[src/rtl/lanternfish_sequencer.sv]
// lanternfish_sequencer: parses a comma-separated ASCII timer list into solver inserts, then advances the solver and captures its total.
module lanternfish_sequencer #(
  parameter int DAY_W = 9,
  parameter int SOL_W = 41
) (
  input  logic             clk,
  input  logic             reset,
  input  logic             start,
  input  logic [DAY_W-1:0] days,
  input  logic             in_valid,
  input  logic [7:0]       in_data,
  output logic             in_ready,
  output logic             solver_reset,
  output logic             insert,
  output logic [3:0]       value,
  output logic             advance,
  input  logic [SOL_W-1:0] solution,
  output logic [SOL_W-1:0] result,
  output logic             done,
  output logic             error
);
  localparam logic [2:0] S_IDLE  = 3'd0;
  localparam logic [2:0] S_CLEAR = 3'd1;
  localparam logic [2:0] S_PARSE = 3'd2;
  localparam logic [2:0] S_ADV   = 3'd3;
  localparam logic [2:0] S_CAP   = 3'd4;
  localparam logic [2:0] S_DONE  = 3'd5;
  localparam logic [2:0] S_ERR   = 3'd6;
  logic [2:0]       state_q, state_d;
  logic [DAY_W-1:0] cnt_q, cnt_d;
  logic [SOL_W-1:0] result_q, result_d;
  logic [3:0]       value_q, value_d;
  logic             insert_q, insert_d;
  logic             first_q, first_d;
  logic             dig_q, dig_d;
  logic             is_dig;
  always_comb begin
    state_d  = state_q;
    cnt_d    = cnt_q;
    result_d = result_q;
    value_d  = value_q;
    insert_d = 1'b0;
    first_d  = first_q;
    dig_d    = dig_q;
    is_dig   = (in_data >= 8'h30) && (in_data <= 8'h38);
    case (state_q)
      S_IDLE, S_DONE, S_ERR: if (start) begin
        cnt_d    = days;
        result_d = '0;
        state_d  = S_CLEAR;
      end
      S_CLEAR: begin
        state_d = S_PARSE;
        first_d = 1'b1;
        dig_d   = 1'b0;
      end
      // first_q: nothing significant seen yet; dig_q: last significant byte was a digit
      S_PARSE: if (in_valid) begin
        if (is_dig && !dig_q) begin
          insert_d = 1'b1;
          value_d  = in_data[3:0];
          dig_d    = 1'b1;
          first_d  = 1'b0;
        end else if (in_data == 8'h2C && dig_q) begin
          dig_d   = 1'b0;
          first_d = 1'b0;
        end else if (in_data == 8'h0A && (first_q || dig_q)) begin
          state_d = (cnt_q == '0) ? S_CAP : S_ADV;
        end else if (in_data != 8'h0D) begin
          state_d = S_ERR;
        end
      end
      S_ADV: begin
        cnt_d   = cnt_q - DAY_W'(1);
        state_d = (cnt_q == DAY_W'(1)) ? S_CAP : S_ADV;
      end
      S_CAP: begin
        result_d = solution;
        state_d  = S_DONE;
      end
      default: state_d = S_IDLE;
    endcase
  end
  always_ff @(posedge clk or negedge reset) begin
    if (!reset) begin
      state_q  <= S_IDLE;
      cnt_q    <= '0;
      result_q <= '0;
      value_q  <= '0;
      insert_q <= 1'b0;
      first_q  <= 1'b1;
      dig_q    <= 1'b0;
    end else begin
      state_q  <= state_d;
      cnt_q    <= cnt_d;
      result_q <= result_d;
      value_q  <= value_d;
      insert_q <= insert_d;
      first_q  <= first_d;
      dig_q    <= dig_d;
    end
  end
  assign in_ready     = state_q == S_PARSE;
  assign solver_reset = state_q == S_CLEAR;
  assign advance      = state_q == S_ADV;
  assign done         = state_q == S_DONE;
  assign error        = state_q == S_ERR;
  assign insert       = insert_q;
  assign value        = value_q;
  assign result       = result_q;
endmodule

[config.mk]
export PLATFORM = ihp-sg13g2
export DESIGN_NAME = lanternfish_sequencer
export DESIGN_NICKNAME = d
export VERILOG_FILES = /design/src/rtl/lanternfish_sequencer.sv
export SDC_FILE = /design/constraint.sdc
export NUM_CORES = 1
export LEC_CHECK = 0
export BUFFER_PORTS_ARGS = -buffer_cell sg13g2_buf_2
export CAP_MARGIN = 20
export CORE_ASPECT_RATIO = 0.6
export CORE_UTILIZATION = 30
export CTS_CLUSTER_DIAMETER = 120
export CTS_CLUSTER_SIZE = 4
export DETAILED_ROUTE_END_ITERATION = 12
export PLACE_DENSITY = 0.58
export SLEW_MARGIN = 40
export SYNTH_ARGS = -nofsm -noshare
export SYNTH_HDL_FRONTEND = slang
export SYNTH_SLANG_ARGS = --single-unit
[constraint.sdc]
create_clock -name clk -period 2.9 [get_ports clk]
set_input_delay 0.58 -clock clk [delete_from_list [all_inputs] [get_ports clk]]
set_output_delay 0.58 -clock clk [all_outputs]
set_load 0.02 [all_outputs]
After elaboration in Yosys (flattened, before gate mapping)

Cells that the tools add are included.

Flip-flop bits (word level): 60
Input port bits: 62
Output and inout port bits: 51

Add/subtract/negate cells: 1
Order comparisons: 2
Equal/unequal tests: 16
Muxes and demuxes: 23
Reduce and logical (&&, ||, !) cells: 17

Operators with widths:

| operator            | number |
|---|---|
| $pmux 41 s2         | 1 |
| $mux 41             | 1 |
| $mux 3              | 8 |
| $pmux 9 s2          | 1 |
| $pmux 3 s5          | 1 |
| $eq 3x3->1 const B  | 3 |
| $eq 9x1->1 const B  | 1 |
| $logic_not 9->1     | 1 |
| $mux 9              | 1 |
| $sub 9x1->9 const B | 1 |
| $eq 8x4->1 const B  | 1 |
| $eq 8x6->1 const B  | 1 |
| $ge 8x6->1 const B  | 1 |
| $le 8x6->1 const B  | 1 |
| $mux 1              | 8 |
| $ne 2x2->1 const B  | 4 |
| $ne 8x4->1 const B  | 1 |
| $eq 3x2->1 const B  | 2 |
| $ne 3x1->1 const B  | 2 |
| $reduce_and 3->1    | 2 |
| $reduce_bool 2->1   | 3 |
| $reduce_and 5->1    | 1 |
| $logic_and 1x1->1   | 4 |
| $pmux 1 s2          | 2 |
| 6 further kinds     | 7 |

Logic depth before layout (Yosys ltp)

Gate-level depths: netlist of run 1.

Depth in word-level cells: 7
Depth in mapped cells: 8
Gate-level depth less buffers: 6

Least setup slack after synthesis of run 1

No wires, ideal clock.

Path type: input port to flip-flop
Start point: in in_data[6]
End point: reg state_q[1]
Library setup time: 122 ps
Arrival: 1237 ps
Path slack: 1541 ps
Stages: 5
Cells stage by stage: nor4_1 and4_1 o21ai_1 nand3_1 mux2_1

Word-level cells in the longest chain between the ends: 7
Elaborated cells between the ends (all ways): 18
Classes of those cells: order compare (2); eq/ne (6); mux (5); reduce/logical (5)

RTL lines:

| item                 | line | source |
|---|---|---|
| start, declared      | 11   | `input logic [7:0] in_data,` |
| $eq 8x4->1           | 67   | `end else if (in_data == 8'h0A && (first_q \|\| dig_q)) begin` |
| $logic_and 1x1->1    | 67   |  |
| $mux 3               | 67   |  |
| $mux 3               | 64   | `end else if (in_data == 8'h2C && dig_q) begin` |
| $mux 3               | 59   | `if (is_dig && !dig_q) begin` |
| $mux 3               | 58   | `S_PARSE: if (in_valid) begin` |
| $pmux 3 s5           | 46   | `case (state_q)` |
| end signal, assigned | 94   | `state_q <= state_d;` |
| end, declared        | 29   | `logic [2:0] state_q, state_d;` |

Several ways; a longest one is shown, not always the timed one. The select of a mux whose other input is x is not followed.
A chain may end at the register's enable or synchronous reset.

Final worst setup path of run 1

Start point: reg state_q[1]
End point: out solver_reset

Word-level cells in the longest chain between the ends: 1

RTL lines:

| item          | line | source |
|---|---|---|
| $eq 3x1->1    | 104  | `assign solver_reset = state_q == S_CLEAR;` |
| end, declared | 13   | `output logic solver_reset,` |

No other way between the ends.

==> metrics.yaml, run 1 <==
sta:
  period_share: 0.594
  tightest_slew_ns: 0.330
  max_freq_mhz: 580
  setup-violations-final: 0
  drv_slew: 0
  fin_skew_ns: 0.00930
  finalHoldViolations: 0
  tns_ns: 0
  relSlewSlack: 0.869
  fin_crit_ns: 1.72
  drv_fanout: 1
  holdWs_ns: 0.299
  rsz0062_at_grt: "false"
layout:
  antennaDiodeCount: 0
  drive_gt1_frac: 0.323
  finalInstanceArea_mm2: 0.00691
  layout.nets: 494
  syn_to_final_growth_pct: 32.5
worst_setup_path:
  cp.required_ns: 2.32
  crit_path_max_fanout: 7
  cp-start-kind: "flop"
  end_kind: "output pin"
  worstPathArrival_ns: 1.14
  critical_path_class: "flop to output pin"
route:
  vias_per_cell: 5.82
  routedWlPerCell_um: 28.6
  drtAntennaViolNets: 0
  drt-total-wl_mm: 12.4
  firstDrtPassIters: 4
  drc_errors: 0
  drtIter0Drc: 99
  vias: 2527
clock_network:
  clkTransAtPathRegs_ns: 0.03
  postCtsHoldBufs: 0
  cts_setup_buffers: 0
  numClockSinks: 60
  cts_tree: "done"
  insertion_delay_ns: 0.29
  htree_levels: 4
  cts_buffers: 17
  cts_root_buf: "buf_8"
  cts-resized-gates: 0
  cts_buffer_depth: 2
pwr:
  ir_drop_v: 0.00694
  p_per_area_mw_per_mm2: 519
  total_leakage_power_nw: 656
yosys:
  synth.top_cell.area_share: 0.563
  synthTopCellsByArea: "dfrbpq_1, a22oi_1, inv_1, o21ai_1, buf_4"
  syn-instance-count: 288
  syn_nets: 350
  yosysWarnings: 1
  ys.flop_type: "dfrbpq_1"
  ys_ff_latch: 60
  synth_area_leader_cell: "dfrbpq_1"
  synth_cell_type_count: 35
  netlist_area_mm2: 0.00522
  synth_seq_area_share: 0.563
  syn_avg_cell_area_um2: 18.1
place:
  post_dp_cell_area_mm2: 0.00614
  portBuffers: 112
  gp_congestion: 0.538
  dp_hpwl_mm: 9.87
floorplanning:
  dieArea_mm2: 0.0282
  pin_count: 113
  coreArea_mm2: 0.0167
  taps: 0
  die_w_um: 205
  start_util: 0.312
  die_h_um: 137
  num_rows: 26
grt:
  grt_pass1_vias: 2804
  grt_max_degree: 17
  grt_pass1_wl_mm: 18.8
  track_usage: 0.0600
  grt_overflow_total: 0
  antenna_found_initial: 0
run_status:
  violations: "max-fanout violations"
  run_status: "complete, but fails checks"
hold_path:
  hp-class: "flop to flop"
flow_run:
  maxCapViolCount: 0
[critical path, stage by stage, from the launching register on]
cell and delay [ns]:
dfrbpq_1 0.20, buf_1 0.15, inv_1 0.15, nand2_1 0.18
inv_1 0.07, buf_2 0.11
[area by class of cell]
class                   count  area, um2
clock inverters             4       21.8
flip-flops and latches     60       2940
fillers                  1046       9790
multi-input cells         158       1680
repair buffers            141       1230
inverters                  54        299
clock buffers              17        749
[layer usage]
layer	track usage	vias up	wire, um
Metal5	0	-	0
Metal4	0.000312	0	98
Metal3	0.120	24	6950
Metal2	0.118	1174	5350
Metal1	-	1329	-
[through the flow]
step           utilization  std cells  worst slack (ns)  power (mW)
3_3_place_gp         0.368        413              1.07        2.44
4_1_cts              0.414        434              1.17        3.61
6_report             0.414        434              1.18        3.59
2_1_floorplan            -        288              1.54        2.21
3_5_place_dp         0.368        413             0.965        2.46
5_1_grt              0.414        434              1.06        3.77
[cell usage after synthesis, types with 6 or more instances]
cell / number
and2_1: 7
buf_4: 10
nor2_1: 10
a22oi_1: 48
inv_1: 53
dfrbpq_1: 60
nand3_1: 11
nand2_1: 6
nand2b_1: 6
o21ai_1: 21
mux2_1: 6
[state kept, by name (all words and copies together), names as in the netlist]
| register | count |
|---|---|
| result | 41 |
| cnt_q | 9 |
| value | 4 |
| state_q | 3 |
| dig_q | 1 |
| first_q | 1 |
| insert | 1 |
[logic make-up after synthesis]
family | after synthesis | synth area share
AOI/OAI and AO/OA | 85 | 0.174
buffers and inverters | 70 | 0.115
and+or+nand+nor | 66 | 0.124
muxes | 6 | 0.0209
DFF | 60 | 0.563
xor gates and xnor gates | 1 | 0.00278
[worst paths after layout]
check	startpoint	to	slack, ns	cells after the start
setup / recovery	state_q[1]	solver_reset	1.18	5
hold / removal	result[35]	result[35]	0.30	2
setup reg to reg	state_q[1]	result[36]	1.26	8
hold reg to reg	result[35]	result[35]	0.30	2
max in group asynchronous	reset	result[5]	1.85	3
min in group asynchronous	reset	value[3]	0.52	1
[power by group]
| group | internal, mW | switching (mW) |
|---|---|---|
| clock network | 0.827 | 0.309 |
| registers | 1.45 | 0.107 |
| logic | 0.344 | 0.555 |
| total | 2.62 | 0.971 |
[layout by cell type, fill, tap and decap left out, types with 3 or more instances in the layout]
cell	instances
buf_2	112
dfrbpq_1	60
inv_1	57
a22oi_1	48
buf_1	29
o21ai_1	21
buf_16	16
nand3_1	11
nor2_1	10
and2_1	7
nand2b_1	6
nand2_1	6
mux2_1	6
nor2b_1	5
a21oi_1	5
a21o_1	5
and4_1	3
a21oi_2	3
nand4_1	3
No activity file was read; power rests on OpenSTA's default activity.
==> inputs of run 2 (changes only) <==
==> constraint.sdc (replaced) <==
create_clock -name clk -period 1.6 [get_ports clk]
set_input_delay 0.32 -clock clk [delete_from_list [all_inputs] [get_ports clk]]
set_output_delay 0.32 -clock clk [all_outputs]
set_load 0.02 [all_outputs]
==> metrics.yaml, run 2 (synthesis gave the netlist of run 1 again) <==
hold_path:
  hp-start: "solution[1]"  # was result[35]
  hp-class: "primary input to flop"  # was flop to flop
place:
  gp_congestion: 0.538  # about the same
  post_dp_cell_area_mm2: 0.00619  # was 0.00614 mm2
  portBuffers: 112  # unchanged
  dp_hpwl_mm: 9.86  # was 9.87 mm
run_status:
  violations: "max-fanout violations"  # unchanged
  run_status: "complete, but fails checks"  # unchanged
worst_setup_path:
  end_kind: "output pin"  # unchanged
  reg2reg_from: "state_q[2]"  # was state_q[1]
  r2r-end: "result[20]"  # was result[36]
  cp.depth: 5  # unchanged
  critical_path_class: "flop to output pin"  # unchanged
  startpoint: "state_q[0]"  # was state_q[1]
  worstPathArrival_ns: 1.14  # about the same
  cp.required_ns: 1.28  # was 2.32 ns
  cpPeakStageDelay_ns: 0.28  # was 0.20 ns
  crit_end: "advance"  # was solver_reset
  crit_path_max_fanout: 8  # was 7
  crit_top_cell: "buf_1"  # was inv_1
  cp-start-kind: "flop"  # unchanged
  critPathTopFamily: "buffers and inverters"  # unchanged
  rrSetupSlack_ns: 0.37  # was 1.26 ns
  cp_slowest_cell: "dfrbpq_1"  # unchanged
  worstPathCellList: "buf_1 -> nand2_2 -> inv_4 -> buf_1 -> buf_2"  # was buf_1 -> inv_1 -> nand2_1 -> inv_1 -> buf_2
  cp_num_buf_inv: 4  # unchanged
  reg2reg_depth: 6  # was 8
clock_network:
  cts_root_buf: "buf_8"  # unchanged
  postCtsHoldBufs: 0  # unchanged
  numClockSinks: 60  # unchanged
  htree_levels: 4  # unchanged
  cts_tree: "done"  # unchanged
  insertion_delay_ns: 0.29  # about the same
  cts_buffers: 17  # unchanged
  cts_setup_buffers: 0  # unchanged
  cts_buffer_depth: 2  # unchanged
  cts-resized-gates: 0  # unchanged
  clkTransAtPathRegs_ns: 0.03  # about the same
sta:
  rsz0062_at_grt: "false"  # unchanged
  tns_ns: 0  # unchanged
  finalHoldViolations: 0  # unchanged
  drv_fanout: 1  # unchanged
  max_freq_mhz: 686
  fin_crit_ns: 1.46
  period_share: 0.912
  setup-violations-final: 0  # unchanged
  fin_skew_ns: 0.00859  # was 0.00930 ns
  tightest_slew_ns: 0.303  # was 0.330 ns
  holdWs_ns: 0.214  # was 0.299 ns
  relSlewSlack: 0.879  # was 0.869
  drv_slew: 0  # unchanged
floorplanning:
  num_rows: 26  # unchanged
  start_util: 0.312  # unchanged
  die_w_um: 205  # unchanged
  coreArea_mm2: 0.0167  # unchanged
  die_h_um: 137  # unchanged
  taps: 0  # unchanged
  pin_count: 113  # unchanged
  dieArea_mm2: 0.0282  # unchanged
route:
  metal4_length_um: 16  # was 98 um
  vias: 2541  # was 2,527
  vias_per_cell: 5.79  # was 5.82
  drtIter0Drc: 97  # was 99
  firstDrtPassIters: 4  # unchanged
  drc_errors: 0  # unchanged
  drtAntennaViolNets: 0  # unchanged
  drt-total-wl_mm: 12.4  # about the same
  metal2_length_mm: 5.15  # was 5.35 mm
  wl_metal3_mm: 7.19  # was 6.95 mm
  routedWlPerCell_um: 28.1  # was 28.6 um
grt:
  grt_pass1_wl_mm: 18.5  # was 18.8 mm
  track_usage: 0.0596  # was 0.0600
  grt_overflow_total: 0  # unchanged
  grt_pass1_vias: 2825  # was 2,804
  grt_max_degree: 17  # unchanged
  antenna_found_initial: 0  # unchanged
layout:
  finalInstanceArea_mm2: 0.00696  # was 0.00691 mm2
  layout.nets: 499  # was 494
  n_fill_cell: 1010  # was 1,046
  antennaDiodeCount: 0  # unchanged
  layout_common_cells: "buf_2, dfrbpq_1, inv_1"  # unchanged
  syn_to_final_growth_pct: 33.4  # was 32.5%
  largest_reg_flops: 41  # unchanged
  drive_gt1_frac: 0.323  # about the same
  mostFrequentLayoutCell: "buf_2"  # unchanged
flow_run:
  maxCapViolCount: 0  # unchanged
pwr:
  ir_drop_v: 0.0136  # was 0.00694 V
  total_leakage_power_nw: 659  # was 656 nW
  p_per_area_mw_per_mm2: 936  # was 519 mW/mm2
run 2: worst reg2reg max path: cells and delay by family, from the launching register on:
kind	cells	stage delay, ns
simple gates	2	0.38
flops	1	0.23
buf+inv	3	0.39
compound gates	1	0.12
run 2: area by class of cell:
cell class | instances | area (um2) | share of cell area
flip-flops and latches | 60 | 2940 | 0.422
multi-input cells | 158 | 1680 | 0.241
repair buffers | 146 | 1270 | 0.183
clock buffers | 17 | 749 | 0.108
inverters | 54 | 299 | 0.0430
clock inverters | 4 | 21.8 | 0.00313
run 2: how the worst min path moves through the flow:
stage	end	slack [ns]	depth (start not counted)
after detailed placement	result[23]	0.29	2
after global placement	result[2]	0.29	2
after global routing	result[1]	0.18	3
after floorplan	dig_q	0.29	2
after CTS	result[1]	0.20	3
final	result[1]	0.21	3
run 2: stage by stage:
stage | total power, mW | setup slack (ns) | util | std cells
global route | 6.83 | 0.0643 | 0.417 | 439
detailed placement | 4.47 | 0.252 | 0.371 | 418
CTS | 6.56 | 0.137 | 0.417 | 439
global placement | 4.45 | 0.288 | 0.371 | 418
floorplan | 4.01 | 0.501 | - | 288
finish | 6.51 | 0.141 | 0.417 | 439
run 2: metal layers:
layer,track usage,vias up,share of wire
Metal1,-,1339,-
Metal2,0.110,1194,0.42
Metal3,0.125,8,0.58
Metal4,0,0,0.0013
Metal5,0,-,0
run 2: where the power goes:
part	internal [mW]	total, mW	switching, mW
Sequential	2.62	2.83	0.211
Clock	1.50	2.06	0.555
Combinational	0.636	1.62	0.989
Total	4.76	6.51	1.76
==> inputs of run 3 (changes only) <==
--- a/config.mk
+++ b/config.mk
@@ -5,6 +5,7 @@
 export SDC_FILE = /design/constraint.sdc
 export NUM_CORES = 1
 export LEC_CHECK = 0
+export ABC_AREA = 1
 export BUFFER_PORTS_ARGS = -buffer_cell sg13g2_buf_2
 export CAP_MARGIN = 20
 export CORE_ASPECT_RATIO = 0.6
==> metrics.yaml, run 3 <==
layout:
  layout.nets: 560  # was 499
  n_fill_cell: 1152  # was 1,010
  syn_to_final_growth_pct: 31.6  # was 33.4%
  largest_reg_flops: 41  # unchanged
  drive_gt1_frac: 0.390  # was 0.323
  mostFrequentLayoutCell: "buf_2"  # unchanged
  antennaDiodeCount: 0  # unchanged
  layout_common_cells: "buf_2, inv_1, dfrbpq_1"  # was buf_2, dfrbpq_1, inv_1
route:
  drc_errors: 0  # unchanged
  routedWlPerCell_um: 24.3  # was 28.1 um
  vias: 2607  # was 2,541
  drtIter0Drc: 84  # was 97
  vias_per_cell: 5.21  # was 5.79
  firstDrtPassIters: 4  # unchanged
  drtAntennaViolNets: 0  # unchanged
  drt-total-wl_mm: 12.2  # was 12.4 mm
grt:
  grt_max_degree: 17  # unchanged
  antenna_found_initial: 0  # unchanged
  grt_pass1_wl_mm: 18.7  # was 18.5 mm
  grt_overflow_total: 0  # unchanged
  grt_pass1_vias: 2941  # was 2,825
  track_usage: 0.0574  # was 0.0596
yosys:
  synthTopCellsByArea: "dfrbpq_1, o21ai_1, nand2_2, inv_1, nand2_1"  # was dfrbpq_1, a22oi_1, inv_1, o21ai_1, buf_4
  synth_area_leader_cell: "dfrbpq_1"  # unchanged
  synth_common_cells: "dfrbpq_1, inv_1, o21ai_1"  # was dfrbpq_1, inv_1, a22oi_1
  ys_ff_latch: 60  # unchanged
  yosysMostFrequentCell: "dfrbpq_1"  # unchanged
  synth_seq_area_share: 0.531  # was 0.563
  ys.flop_type: "dfrbpq_1"  # unchanged
  yosysWarnings: 1  # unchanged
  synth_cell_type_count: 27  # was 35
  netlist_area_mm2: 0.00554  # was 0.00522 mm2
  syn_avg_cell_area_um2: 15.9  # was 18.1 um2
  syn-instance-count: 349  # was 288
  synth.top_cell.area_share: 0.531  # was 0.563
  syn_nets: 411  # was 350
clock_network:
  htree_levels: 4  # unchanged
  cts_root_buf: "buf_8"  # unchanged
  cts-resized-gates: 0  # unchanged
  cts_buffer_depth: 2  # unchanged
  clkTransAtPathRegs_ns: 0.03  # about the same
  insertion_delay_ns: 0.29  # about the same
  cts_buffers: 17  # unchanged
  cts_setup_buffers: 0  # unchanged
  numClockSinks: 60  # unchanged
  cts_tree: "done"  # unchanged
  postCtsHoldBufs: 0  # unchanged
sta:
  fin_skew_ns: 0.00361  # was 0.00859 ns
  rsz0062_at_grt: "false"  # unchanged
  setup-violations-final: 0  # unchanged
  period_share: 0.857  # was 0.912
  drv_fanout: 1  # unchanged
  tightest_slew_ns: 0.241  # was 0.303 ns
  fin_crit_ns: 1.37  # was 1.46 ns
  relSlewSlack: 0.904  # was 0.879
  max_freq_mhz: 730  # was 686 MHz
  drv_slew: 0  # unchanged
  finalHoldViolations: 0  # unchanged
  tns_ns: 0  # unchanged
pwr:
  power_frac_clock: 0.275  # was 0.316
  p_per_area_mw_per_mm2: 1030  # was 936 mW/mm2
  ir_drop_v: 0.0127  # was 0.0136 V
  p_seq_frac: 0.447  # was 0.435
  total_power_mw: 7.49  # was 6.51 mW
  internal_power_mw: 5.30  # was 4.76 mW
  total_leakage_power_nw: 701  # was 659 nW
  switchingPower_mw: 2.19  # was 1.76 mW
  swShare: 0.292  # was 0.270
  pwr-share-comb: 0.278  # was 0.249
worst_setup_path:
  end_kind: "output pin"  # unchanged
  cp.required_ns: 1.28  # about the same
  cp-start-kind: "flop"  # unchanged
  crit_path_max_fanout: 8  # unchanged
  worstPathArrival_ns: 1.05  # was 1.14 ns
  critical_path_class: "flop to output pin"  # unchanged
floorplanning:
  num_rows: 27  # was 26
  die_w_um: 210  # was 205 um
  pin_count: 113  # unchanged
  die_h_um: 140  # was 137 um
  start_util: 0.311  # was 0.312
  coreArea_mm2: 0.0178  # was 0.0167 mm2
  dieArea_mm2: 0.0295  # was 0.0282 mm2
  taps: 0  # unchanged
hold_path:
  hp-class: "primary input to flop"  # unchanged
place:
  dp_hpwl_mm: 10.0  # was 9.86 mm
  gp_congestion: 0.578  # was 0.538
  portBuffers: 112  # unchanged
run_status:
  run_status: "complete, but fails checks"  # unchanged
  violations: "max-fanout violations"  # unchanged
flow_run:
  maxCapViolCount: 0  # unchanged
-- run 3: changes by cell type in the layout (fill, tap and decap cells not counted), moves of 6 or more --
cell / before / now
o21ai_1: 21 / 56
a22oi_1: 48 / 3
inv_1: 57 / 63
buf_1: 32 / 21
and2_1: 7 / 0
nand2_1: 6 / 43
nand2_2: 1 / 43
nor2_1: 10 / 26
-- run 3: critical path: stages (launching register included) --
cell and delay, ns:
dfrbpq_1 0.24, nand2_2 0.09, inv_1 0.05, nand2_2 0.13, inv_2 0.12, buf_2 0.13
-- run 3: power groups by stage --
stage | logic, mW | registers, mW | clock network [mW]
global placement | 2.08 | 3.36 | 0
global route | 2.33 | 3.41 | 2.16
floorplan | 1.32 | 3.60 | 0
detailed placement | 2.12 | 3.36 | 0
finish | 2.09 | 3.35 | 2.06
CTS | 2.12 | 3.35 | 2.09
-- run 3: final timing paths --
path	startpoint	end	slack, ns	cells after the start
max	state_q[0]	advance	0.23	5
max in group asynchronous	reset	result[1]	0.87	3
min	solution[12]	result[12]	0.20	3
min in group asynchronous	reset	result[6]	0.30	1
max reg2reg	state_q[2]	result[39]	0.31	10
min reg2reg	result[20]	result[20]	0.29	2
-- run 3: per-stage QoR --
step	cell area, um2	cells	setup slack (ns)	hold slack (ns)	util
3_3_place_gp	6520	479	0.366	0.279	0.365
5_1_grt	7290	500	0.139	0.188	0.409
3_5_place_dp	6520	479	0.312	0.281	0.365
6_report	7290	500	0.230	0.201	0.409
2_1_floorplan	5540	349	0.585	0.275	-
4_1_cts	7290	500	0.217	0.177	0.409
-- run 3: final cells by class --
cell class	instances	area (um2)	share of cell area
Clock buffer	17	749	0.103
Multi-Input combinational cell	213	1950	0.268
Sequential cell	60	2940	0.403
Clock inverter	4	21.8	0.00299
Timing Repair Buffer	141	1250	0.172
Inverter	65	372	0.0510
-- run 3: cell families (layout without fill, tap and decap cells) --
| group | count (synthesis) | count (layout) | share of synthesized area |
|---|---|---|---|
| AND/OR/NAND/NOR | 144 | 144 | 0.235 |
| flip-flops | 60 | 60 | 0.531 |
| buffers and inverters | 76 | 227 | 0.116 |
| AO/OA/AOI/OAI | 66 | 66 | 0.109 |
| multiplexers | 1 | 1 | 0.00328 |
| XOR/XNOR | 2 | 2 | 0.00524 |
-- run 3: layer usage --
layer / vias to the layer above / routed length (um) / GRT usage / part of all wire
Metal2: 1166 / 5680 / 0.117 / 0.47
Metal5: - / 0 / 0 / 0
Metal4: 0 / 24 / 0 / 0.0020
Metal1: 1431 / - / - / -
Metal3: 10 / 6460 / 0.112 / 0.53
